**config.mk**
```make
export PLATFORM = ihp-sg13g2
export DESIGN_NAME = fp32_to_fixed
export DESIGN_NICKNAME = d
export VERILOG_FILES = /design/src/rtl/fixed_pkg.sv /design/src/rtl/fp32_unpack.sv /design/src/rtl/fp32_to_fixed.sv
export SDC_FILE = /design/constraint.sdc
export NUM_CORES = 1
export LEC_CHECK = 0
export BUFFER_PORTS_ARGS = -buffer_cell sg13g2_buf_2
export CORE_MARGIN = 30
export CORE_UTILIZATION = 55
export CTS_CLUSTER_SIZE = 8
export DETAILED_ROUTE_END_ITERATION = 7
export GPL_TIMING_DRIVEN = 0
export PLACE_DENSITY = 0.75
export SYNTH_ARGS = -nofsm -noshare
export SYNTH_HDL_FRONTEND = slang
export SYNTH_HIERARCHICAL = 1
export SYNTH_SLANG_ARGS = --single-unit
export TNS_END_PERCENT = 50
```
**constraint.sdc**
```tcl
create_clock -name clk -period 6.3 [get_ports clk]
set_input_delay 0.315 -clock clk [delete_from_list [all_inputs] [get_ports clk]]
set_output_delay 0.315 -clock clk [all_outputs]
set_load 0.005 [all_outputs]
```
**src/rtl/fixed_pkg.sv**
```systemverilog
// Shared constants and types for the float-to-fixed converter.
// The unpacked bundle is the stage-1 register payload.
package fixed_pkg;

   localparam int FP_EXP_BIAS = 127;
   localparam int FP_EXP_MAX  = 255;
   localparam int FP_MANT_W   = 23;
   localparam int SH_W        = 10;

   typedef enum logic [1:0] {
      CLS_ZERO = 2'd0,
      CLS_NORM = 2'd1,
      CLS_SAT  = 2'd2,
      CLS_ERR  = 2'd3
   } fp_class_t;

   typedef struct packed {
      logic                   sign;
      fp_class_t              cls;
      logic [FP_MANT_W:0]     sig;
      logic signed [SH_W-1:0] sh;
   } unpack_t;

endpackage

```
**src/rtl/fp32_unpack.sv**
```systemverilog
// Splits an fp32 word into sign/significand, classifies it and
// computes the alignment shift toward the fixed-point grid.
module fp32_unpack
   import fixed_pkg::*;
#(
   parameter int FRAC_W = 8
) (
   input  logic [31:0] data,
   input  logic        divbyzero,
   output unpack_t     u
);

   logic [7:0]           e;
   logic [FP_MANT_W-1:0] m;

   assign e = data[30:23];
   assign m = data[FP_MANT_W-1:0];

   always_comb begin
      u.sign = data[31];
      u.sig  = {1'b1, m};
      u.sh   = SH_W'(e) - SH_W'(FP_EXP_BIAS + FP_MANT_W)
             + SH_W'(FRAC_W);
      // divider fault outranks anything encoded in the word
      if (divbyzero)
         u.cls = CLS_ERR;
      else if (e == 8'(FP_EXP_MAX))
         u.cls = (m != '0) ? CLS_ERR : CLS_SAT;
      else if (e == '0)
         u.cls = CLS_ZERO;
      else
         u.cls = CLS_NORM;
   end

endmodule

```
**src/rtl/fp32_to_fixed.sv**
```systemverilog
// Three-stage fp32 to signed fixed-point converter with
// round-half-away-from-zero, saturation and a shared stall.
module fp32_to_fixed
   import fixed_pkg::*;
#(
   parameter  int INT_W  = 12,
   parameter  int FRAC_W = 8,
   localparam int OUT_W  = INT_W + FRAC_W
) (
   input  logic             clk,
   input  logic             rst_n,
   input  logic             in_valid,
   output logic             in_ready,
   input  logic [31:0]      in_data,
   input  logic             in_divbyzero,
   output logic             out_valid,
   input  logic             out_ready,
   output logic [OUT_W-1:0] out_data,
   output logic             out_sat,
   output logic             out_err
);

   localparam int SIG_W = FP_MANT_W + 1;
   localparam int MW    = SIG_W + OUT_W;
   localparam int HW    = MW - OUT_W + 1;
   localparam int RW    = SIG_W + 1;

   localparam logic [OUT_W-1:0] SAT_MAX = {1'b0, {(OUT_W-1){1'b1}}};
   localparam logic [OUT_W-1:0] SAT_MIN = {1'b1, {(OUT_W-1){1'b0}}};

   logic adv;

   unpack_t u;
   unpack_t s1;
   logic    s1_valid;

   logic             s2_valid;
   logic             s2_sign;
   fp_class_t        s2_cls;
   logic             s2_ovf;
   logic [OUT_W-1:0] s2_mag;

   logic [SH_W-1:0]  nsh;
   logic [SIG_W-1:0] t;
   logic [RW-1:0]    rnd;
   logic [MW-1:0]    mag_w;
   logic [HW-1:0]    hi;
   logic             big;
   logic             min_ok;
   logic             ovf;

   logic [OUT_W-1:0] res;
   logic             sat;
   logic             err;

   assign adv      = !out_valid || out_ready;
   assign in_ready = adv;

   fp32_unpack #(.FRAC_W(FRAC_W)) u_unpack (
      .data      (in_data),
      .divbyzero (in_divbyzero),
      .u         (u)
   );

   always_comb begin
      nsh   = SH_W'(-s1.sh);
      t     = '0;
      rnd   = '0;
      mag_w = '0;
      big   = 1'b0;
      if (!s1.sh[SH_W-1]) begin
         if ($unsigned(s1.sh) > SH_W'(OUT_W - 1))
            big = 1'b1;
         else
            mag_w = MW'(s1.sig) << s1.sh;
      end else if (nsh <= SH_W'(SIG_W)) begin
         // keep one extra bit so adding 1 then halving rounds
         t     = s1.sig >> (nsh - SH_W'(1));
         rnd   = {1'b0, t} + RW'(1);
         mag_w = MW'(rnd[RW-1:1]);
      end
      hi     = mag_w[MW-1:OUT_W-1];
      min_ok = s1.sign && (hi == HW'(1))
             && (mag_w[OUT_W-2:0] == '0);
      ovf    = big || ((hi != '0) && !min_ok);
   end

   always_comb begin
      res = '0;
      sat = 1'b0;
      err = 1'b0;
      unique case (1'b1)
         s2_cls == CLS_ERR: err = 1'b1;
         (s2_cls == CLS_SAT) || (s2_cls == CLS_NORM && s2_ovf): begin
            sat = 1'b1;
            res = s2_sign ? SAT_MIN : SAT_MAX;
         end
         s2_cls == CLS_NORM && !s2_ovf:
            res = s2_sign ? OUT_W'(-s2_mag) : s2_mag;
         default: ;
      endcase
   end

   always_ff @(posedge clk or negedge rst_n) begin
      if (!rst_n) begin
         s1_valid  <= 1'b0;
         s1        <= '0;
         s2_valid  <= 1'b0;
         s2_sign   <= 1'b0;
         s2_cls    <= CLS_ZERO;
         s2_ovf    <= 1'b0;
         s2_mag    <= '0;
         out_valid <= 1'b0;
         out_data  <= '0;
         out_sat   <= 1'b0;
         out_err   <= 1'b0;
      end else if (adv) begin
         s1_valid  <= in_valid;
         s1        <= u;
         s2_valid  <= s1_valid;
         s2_sign   <= s1.sign;
         s2_cls    <= s1.cls;
         s2_ovf    <= ovf;
         s2_mag    <= mag_w[OUT_W-1:0];
         out_valid <= s2_valid;
         out_data  <= res;
         out_sat   <= sat;
         out_err   <= err;
      end
   end

endmodule

```
# [Yosys cells after proc, flatten, opt, wreduce, memory -nomap -nowiden]
# Cells that the tools add are included.
[op_classes] bitwise_logic=0 n_reduce_logical=15 n_div=0 n_lt_le_gt_ge=2 shift=2 addsub=6 mul=0 n_eq_ne=5 muxes=14
[ops] cell="2-to-1 mux 44 bit" n=2
[ops] cell="left shift 24 x 10 -> 44 bit" n=1
[ops] cell="2-to-1 mux 20 bit" n=2
[ops] cell="case mux 20 bit (2 select lines)" n=1
[ops] cell="adder 24 x 1 -> 25 bit, second input constant" n=1
[ops] cell="== test 25 x 1 -> 1 bit, second input constant" n=1
[ops] cell="nonzero test 25 bit" n=1
[ops] cell="2-to-1 mux 24 bit" n=1
[ops] cell=">> shifter 24 x 10 -> 24 bit" n=1
[ops] cell="nonzero test 23 bit" n=1
[ops] cell="negator 20 bit" n=1
[ops] cell="zero test 19 bit" n=1
[ops] cell="adder 10 x 4 -> 10 bit, second input constant" n=1
[ops] cell="greater-than comparator 10 x 5 -> 1 bit, second input constant" n=1
[ops] cell="<= comparator 10 x 5 -> 1 bit, second input constant" n=1
[ops] cell="negator 10 bit" n=1
[ops] cell="subtractor 10 x 1 -> 10 bit, second input constant" n=1
[ops] cell="subtractor 8 x 8 -> 9 bit, second input constant" n=1
[ops] cell="== test 8 bit, second input constant" n=1
[ops] cell="zero test 8 bit" n=1
[ops] cell="2-to-1 mux 1 bit" n=6
[ops] cell="logical AND 1 bit" n=5
[ops] cell="== test 2 bit, second input constant" n=2
[ops] cell="2-to-1 mux 2 bit" n=2
[ops] cell="3 further kinds" n=7
[totals] mem_bits_rw=0 mem_bits_ro=0 output_inout_bits=24 ff_bits=86 latchBits=0 in_bits=37 mem_count=0 word_cells=58

# [Depth between registers and ports, before layout]
# Gate-level depths: netlist of the first run.
[depth] word_depth=12 ltp_mapped=16 ltp_nobuf=11

# [Modules after synthesis]
# Netlist of the first run, hierarchy kept.
[modules_own_cells] mod="fp32_to_fixed" seq_area_each_um2=4213.0 cells_each=781 instances=1 area_per_inst_um2=12236.5
[modules_own_cells] mod="fp32_unpack" seq_area_each_um2=0.0 cells_each=57 instances=1 area_per_inst_um2=522.5

# [Least setup slack after synthesis of the first run]
# Ideal clock, no wire load.
[synth_timing] path_kind="register to register" startpoint="register s1[1] (netlist name)" endpoint="register s2_ovf" required_ps=6176 setup_ps=124 t_arrival_ps=2037 period_less_slack_ps=2161 stages_incl_launch_ff=16 slack_ps=4139 n_path_buf=4 path_cell_list="dfrbpq_1 buf_8 mux2_1 mux4_1 a22oi_1 buf_4 or2_1 buf_4 or4_1 buf_4 nor4_2 nand2_2 a221oi_1 nand4_1 nor4_2 a21oi_1"
[synth_via] elab_chain_len=12
[synth_lines] item="from (decl)" line_no="fp32_to_fixed.sv:34" text="unpack_t s1;"
[synth_lines] item="from (signal assigned)" line_no="fp32_to_fixed.sv:119" text="s1 <= u;"
[synth_lines] item="negator 10 bit" line_no="fp32_to_fixed.sv:66" text="nsh = SH_W'(-s1.sh);"
[synth_lines] item="subtractor 10 x 1 -> 10 bit" line_no="fp32_to_fixed.sv:78" text="t = s1.sig >> (nsh - SH_W'(1));"
[synth_lines] item=">> shifter 24 x 10 -> 24 bit" line_no="fp32_to_fixed.sv:78"
[synth_lines] item="adder 24 x 1 -> 25 bit" line_no="fp32_to_fixed.sv:79" text="rnd = {1'b0, t} + RW'(1);"
[synth_lines] item="2-to-1 mux 24 bit" line_no="fp32_to_fixed.sv:76" text="end else if (nsh <= SH_W'(SIG_W)) begin"
[synth_lines] item="2-to-1 mux 44 bit" line_no="fp32_to_fixed.sv:71" text="if (!s1.sh[SH_W-1]) begin"
[synth_lines] item="== test 25 x 1 -> 1 bit" line_no="fp32_to_fixed.sv:83" text="min_ok = s1.sign && (hi == HW'(1))"
[synth_lines] item="logical AND 1 bit" line_no="fp32_to_fixed.sv:83"
[synth_lines] item="logical AND 1 bit" line_no="fp32_to_fixed.sv:84" text="&& (mag_w[OUT_W-2:0] == '0);"
[synth_lines] item="zero test 1 bit" line_no="fp32_to_fixed.sv:85" text="ovf = big || ((hi != '0) && !min_ok);"
[synth_lines] item="logical AND 1 bit" line_no="fp32_to_fixed.sv:85"
[synth_lines] item="logical OR 1 bit *" line_no="fp32_to_fixed.sv:85"
[synth_lines] item="to (signal assigned)" line_no="fp32_to_fixed.sv:123" text="s2_ovf <= ovf;"
[synth_lines] item="to (decl)" line_no="fp32_to_fixed.sv:40" text="logic s2_ovf;"
# Every way passes the cells marked *; elsewhere a longest branch is shown, timed or not.
# A chain may end at the register's enable or synchronous reset.

# [Worst setup path after layout of the first run]
# Same ends and word-level chain as after synthesis.

==> metrics.yaml, run 1 <==
status:
  outcome: "complete, but fails checks"
  violations: "fanout limit"
placement:
  placed_area_um2: 13800
  place_ws_ps: 2760
  place_hpwl_mm: 24.4
  portBuffers: 59
  finalWeightedCongestion: 0.570
critical_path:
  critPathMaxFanout: 8
  cp.required_ps: 6470
  start_kind: "register"
  critical_path_arrival_ps: 3750
  rrSetupSlack_ps: 2720
  worstSetupPathType: "reg -> reg"
  end_kind: "register"
routing:
  final_antenna_net_count: 0
  avgViaCountPerCell: 6.97
  drt-initial-drc-count: 605
  drc: 0
  route.vias.total: 6912
  firstDrtPassIters: 5
  wl_per_cell_um: 30.2
  drt_wl_total_mm: 30.0
clocking:
  cts_tree: "done"
  cts_buffers: 17
  cts_buffer_depth: 2
  postCtsSetupRepairBufs: 0
  clkTransAtPathRegs_ps: 30
  cts_resized: 0
  cts-hold-fix-buffers: 0
  clkSinkCount: 86
  cts-htree-levels: 4
  root_buffer: "buf_8"
  insertion_delay_ps: 300
logic_synthesis:
  avgSynthCellArea_um2: 15.2
  yosysSeqAreaShare_pct: 33.0
  netlist_instances: 838
  synth.net_count: 875
  ys_ff_latch: 86
  ys_types: 39
  synth_area_um2: 12800
  ys_warn_count: 4
layout:
  diodes: 0
  fin_nets: 1020
  area_growth_pct: 14.3
  drive_above_1_share_pct: 12.3
  fin_area_um2: 14600
pwr:
  power.density_nw_per_um2: 169
  seqPwrFrac_pct: 40.4
  combPwrFrac_pct: 36.9
  p_sw_uw: 726
  switching_share_pct: 29.5
  leakagePower_uw: 0.624
  vdd.ir_drop.worst_uv: 2930
  clockPowerShare_pct: 22.7
  p_int_uw: 1740
floorplan:
  coreArea_um2: 22900
  start_util_pct: 55.6
  die_x_um: 212
  dieArea_um2: 45100
  tapCellCount: 0
  boundaryPins: 61
  die_y_um: 212
  fp-row-count: 40
sta:
  maxSlewViolCount: 0
  worst_pin_slew_ps: 413
  setup_ws_ps: 2720
  finalClockSkew_ps: 9.12
  hold_viol_final: 0
  max_freq_mhz: 280
  setup_viol: 0
  drv_fanout: 1
  rsz0062_at_grt: "false"
  tns_ps: 0
  max_slew_margin_pct: 83.5
  finalCriticalPeriod_ps: 3580
  timing.final.crit_share_pct: 56.8
global_routing:
  grt_pass1_wl_mm: 45.6
  first_global_vias: 6793
  grt_use_total_pct: 8.80
  grt-ovfl-total: 0
  grt_max_degree: 17
  antenna_found_initial: 0
worst_hold_path:
  hp-class: "in -> reg"
flow_run:
  maxCapViolCount: 0
==> sequential cells by signal, indices dropped and copies added (netlist names) <==
name,cells
out_data,20
out_err,1
out_sat,1
out_valid,1
s1,37
s1_valid,1
s2_cls,2
s2_mag,20
s2_ovf,1
s2_sign,1
s2_valid,1
==> cells in the mapped netlist (all sizes together) <==
cell type / number / area [um2]
buf: 96 / 909
mux2: 88 / 1610
dfrbpq: 86 / 4210
nand2: 75 / 548
nor2: 58 / 421
o21ai: 50 / 454
a22oi: 42 / 456
a21oi: 41 / 377
inv: 41 / 225
nor3: 31 / 310
nand3: 26 / 236
xnor2: 24 / 348
and2: 23 / 209
mux4: 23 / 876
nor4: 18 / 229
nand2b: 15 / 136
nor2b: 14 / 127
or2: 14 / 129
nand4: 13 / 142
a21o: 10 / 127
a221oi: 9 / 131
and3: 9 / 114
nand3b: 9 / 114
and4: 8 / 116
xor2: 8 / 116
or4: 4 / 58.1
or3: 2 / 25.4
tiehi: 1 / 7.26
==> path summary, 6_finish.rpt <==
kind | startpoint | end | depth (start not counted)
min in group asynchronous | rst_n | s2_mag[16] | 2
setup / recovery | s1[1] | s2_ovf | 18
max in group asynchronous | rst_n | out_err | 5
hold reg to reg | s2_valid | out_valid | 1
setup reg to reg | s1[1] | s2_ovf | 18
hold / removal | in_data[31] | s1[36] | 2
==> cells by family (layout without fill, tap and decap cells) <==
group	after synthesis	in the layout	share of synthesized area [%]
other	1	1	0.0569
multiplexers	111	111	19.5
AO/OA/AOI/OAI	152	152	12.1
XOR/XNOR	32	32	3.64
AND/OR/NAND/NOR	319	319	22.8
flip-flops	86	86	33.0
buffers and inverters	137	290	8.89
==> final cells by class <==
class | count | area, um2
fillers | 1139 | 8350
multi-input cells | 614 | 7410
flip-flops and latches | 86 | 4210
repair buffers | 126 | 1020
plain buffers | 96 | 909
clock buffers | 17 | 749
inverters | 41 | 225
clock inverters | 10 | 54.4
tie cells | 1 | 7.26
==> critical path: stages, from the launching register on <==
cell      delay [ps]
dfrbpq_1         220
buf_8            100
buf_1            200
buf_8            140
buf_1            250
buf_8            150
buf_1            160
mux4_1           150
nand4_1          330
a21oi_2          210
nand4_1          150
buf_4            120
buf_1            150
nor4_2           280
nand4_1          330
nand4_1          160
and4_1           190
a21o_1           110
a21oi_1           40
==> power groups by stage <==
stage | sequential [uW] | clock (uW) | combinational (uW)
global placement | 999 | 0 | 846
global route | 1010 | 587 | 983
CTS | 997 | 566 | 898
finish | 996 | 558 | 910
detailed placement | 1000 | 0 | 892
floorplan | 986 | 0 | 618
==> layer usage <==
metal	global-route usage, %	routed length (um)	vias to the layer above
Metal3	13.8	13100	374
Metal2	21.7	14100	3172
Metal1	-	-	3345
Metal4	0.690	2650	21
Metal5	0	120	-
==> stage by stage <==
stage	cells	hold WS [ps]	util (%)	total power (uW)
2_1_floorplan	838	263	-	1600
3_3_place_gp	897	271	58.0	1840
3_5_place_dp	964	276	60.1	1890
4_1_cts	991	183	63.6	2460
5_1_grt	991	197	63.6	2580
6_report	991	207	63.6	2460
==> placed cells by master (no fill, tap or decap), drive strengths merged, types with 4 or more instances in the layout <==
master and count:
a21o 10, xnor2 24, and2 23, nand4 13
nand2b 15, nand2 75, mux4 23, a21oi 41
nand3b 9, or2 14, nor4 18, nor2b 14
and4 8, or4 4, o21ai 50, nand3 26
mux2 88, xor2 8, dfrbpq 86, a221oi 9
nor2 58, a22oi 42, inv 51, and3 9
nor3 31, buf 239
No activity file was read; power rests on OpenSTA's default activity.
==> run 2: changes to the inputs <==
--- a/config.mk
+++ b/config.mk
@@ -5,6 +5,7 @@
 export SDC_FILE = /design/constraint.sdc
 export NUM_CORES = 1
 export LEC_CHECK = 0
+export ABC_AREA = 1
 export BUFFER_PORTS_ARGS = -buffer_cell sg13g2_buf_2
 export CORE_MARGIN = 30
 export CORE_UTILIZATION = 55
==> constraint.sdc (replaced) <==
create_clock -name clk -period 3.3 [get_ports clk]
set_input_delay 0.165 -clock clk [delete_from_list [all_inputs] [get_ports clk]]
set_output_delay 0.165 -clock clk [all_outputs]
set_load 0.005 [all_outputs]
==> metrics.yaml, run 2 <==
critical_path:
  cp.required_ps: 3470
  worst_r2r_path_depth: 26
  critPathMaxFanout: 8
  worstSetupPathType: "reg -> reg"
  critical_path_arrival_ps: 3330
  start_kind: "register"
  end_kind: "register"
floorplan:
  die_x_um: 215
  dieArea_um2: 46400
  die_y_um: 215
  boundaryPins: 61
  fp-row-count: 41
  coreArea_um2: 24000
  tapCellCount: 0
  start_util_pct: 55.3
layout:
  fin_nets: 1325
  drive_above_1_share_pct: 12.6
  stdcell_count: 1296
  diodes: 0
  top_register: "s1"
  final_common_cell: "nand2_1"
  fin_util_pct: 63.5
  layout_common_cells: "nand2_1, buf_1, nor2_1, inv_1, nand3_1"
  largest_reg_flops: 37
  area_growth_pct: 14.8
  top_regs: "s1: 37 flops, out_data: 20 flops, s2_mag: 20 flops"
  fillers: 1349
routing:
  drc: 0
  wl_per_cell_um: 25.5
  final_antenna_net_count: 0
  wl_metal2_mm: 15.3
  firstDrtPassIters: 5
  routed-wl-metal4_mm: 1.62
  avgViaCountPerCell: 6.35
  drt_wl_total_mm: 33.1
  top_layer: "Metal5"
  wl_metal3_mm: 16.1
  route.vias.total: 8230
  drt-initial-drc-count: 569
clocking:
  root_buffer: "buf_8"
  clkSinkCount: 86
  cts_buffer_depth: 2
  insertion_delay_ps: 310
  clkTransAtPathRegs_ps: 30
  cts_buffers: 17
  cts-htree-levels: 4
  cts_tree: "done"
placement:
  place_ws_ps: -36.7
  portBuffers: 59
  dpl.cell_count: 1265
  place_hpwl_mm: 27.5
  finalWeightedCongestion: 0.550
sta:
  timing.final.crit_share_pct: 95.6
  whs_ps: 48.4
  setup_viol: 0
  hold_viol_final: 0
  setup_ws_ps: 147
  max_slew_margin_pct: 84.0
  tns_ps: 0
  worst_pin_slew_ps: 401
  finalCriticalPeriod_ps: 3150
  max_freq_mhz: 317
  maxSlewViolCount: 0
  finalClockSkew_ps: 17.6
  drv_fanout: 1
logic_synthesis:
  yosys.area.top_type_share_pct: 31.7
  synth_xor_area_share_pct: 1.09
  synth.net_count: 1165
  synth-simple-area-share_pct: 35.0
  yosys-top-cells-area: "dfrbpq_1, nand2_1, nand3_1"
  ys_types: 34
  synth_comb_area_leader: "simple AND/OR/NAND/NOR gates"
  synth_commonest_cells: "nand2_1, nor2_1, nand3_1"
  yosysSeqAreaShare_pct: 31.7
  synthFlopType: "dfrbpq_1"
  avgSynthCellArea_um2: 11.8
  ys_ff_latch: 86
  muxShareOfSynthArea_pct: 2.32
  yosysTopAreaCell: "dfrbpq_1"
  synth_area_um2: 13300
  yosys.cell_count.top_type: "nand2_1"
  synth_compound_area_share_pct: 17.6
  ys_warn_count: 4
  netlist_instances: 1128
pwr:
  vdd.ir_drop.worst_uv: 10800
  leakagePower_uw: 0.622
  power.density_nw_per_um2: 293
global_routing:
  grt_max_degree: 17
  first_global_vias: 8110
  grt-ovfl-total: 0
  antenna_found_initial: 0
  grt_pass1_wl_mm: 52.0
  grt_use_total_pct: 9.70
worst_hold_path:
  hold_depth: 2
  hp-class: "in -> reg"
status:
  violations: "fanout limit"
  outcome: "complete, but fails checks"
flow_run:
  maxCapViolCount: 0
run 2: worst paths after layout:
check                        startpoint      endpoint  slack, ps
max                               s1[0]        s2_ovf        150
min                         in_data[31]        s1[36]         50
max reg2reg                       s1[0]        s2_ovf        150
min reg2reg                out_data[11]  out_data[11]        300
max in group asynchronous         rst_n        s1[20]       2460
min in group asynchronous         rst_n         s1[4]        250
run 2: cells by family (layout without fill, tap and decap cells):
family	Yosys count	after routing
buffers and inverters	209	377
AOI/OAI and AO/OA	245	245
and+or+nand+nor	560	560
muxes	17	17
other	1	1
xor gates and xnor gates	10	10
DFF	86	86
run 2: worst max-delay path, cell delays in order, from the launching register on:
cell and delay (ps):
dfrbpq_1 210, buf_16 90, buf_2 130, buf_8 100
buf_1 170, a21oi_1 240, nand2_1 130, o21ai_1 150
nand2_1 90, nand3_1 90, a21oi_1 90, nor2_2 90
nand3_1 130, nor3_2 150, buf_1 120, nand3_1 140
nor2b_2 90, buf_8 100, nand2_2 50, nand2_1 50
nand2_1 80, nor3_1 140, nand3_1 120, nor2_1 90
nand2_2 70, nand2_2 30, nand3_1 80
run 2: layout make-up:
| type | instances | area [um2] | area share, % |
|---|---|---|---|
| repair buffers | 141 | 1150 | 7.54 |
| tie cells | 1 | 7.26 | 0.0476 |
| flip-flops and latches | 86 | 4210 | 27.6 |
| inverters | 116 | 650 | 4.26 |
| clock inverters | 10 | 54.4 | 0.357 |
| clock buffers | 17 | 749 | 4.91 |
| multi-input cells | 832 | 7460 | 48.9 |
| plain buffers | 93 | 973 | 6.38 |
run 2: where the power goes:
part,switching [uW],internal [uW],total (uW)
combinational,966,566,1530
clock,336,735,1070
sequential,113,1750,1870
run 2: metal layers:
metal / vias up / track usage, %
Metal1: 4095 / -
Metal2: 3800 / 22.2
Metal3: 321 / 17.0
Metal4: 14 / 0.144
Metal5: - / 0
run 2: timing repair:
action | 4_1_cts | 5_1_grt
endpoints found under the setup margin | 1 | 4
pin swaps | 1 | 4
setup buffers | 0 | 4
hold buffers | 0 | 0
gates resized for setup | 1 | 9
run 2: per-stage QoR:
step | instance area [um2] | total power [uW]
floorplan | 13300 | 2840
global placement | 13800 | 3270
detailed placement | 14400 | 3370
CTS | 15200 | 4460
global route | 15300 | 4710
finish | 15300 | 4470
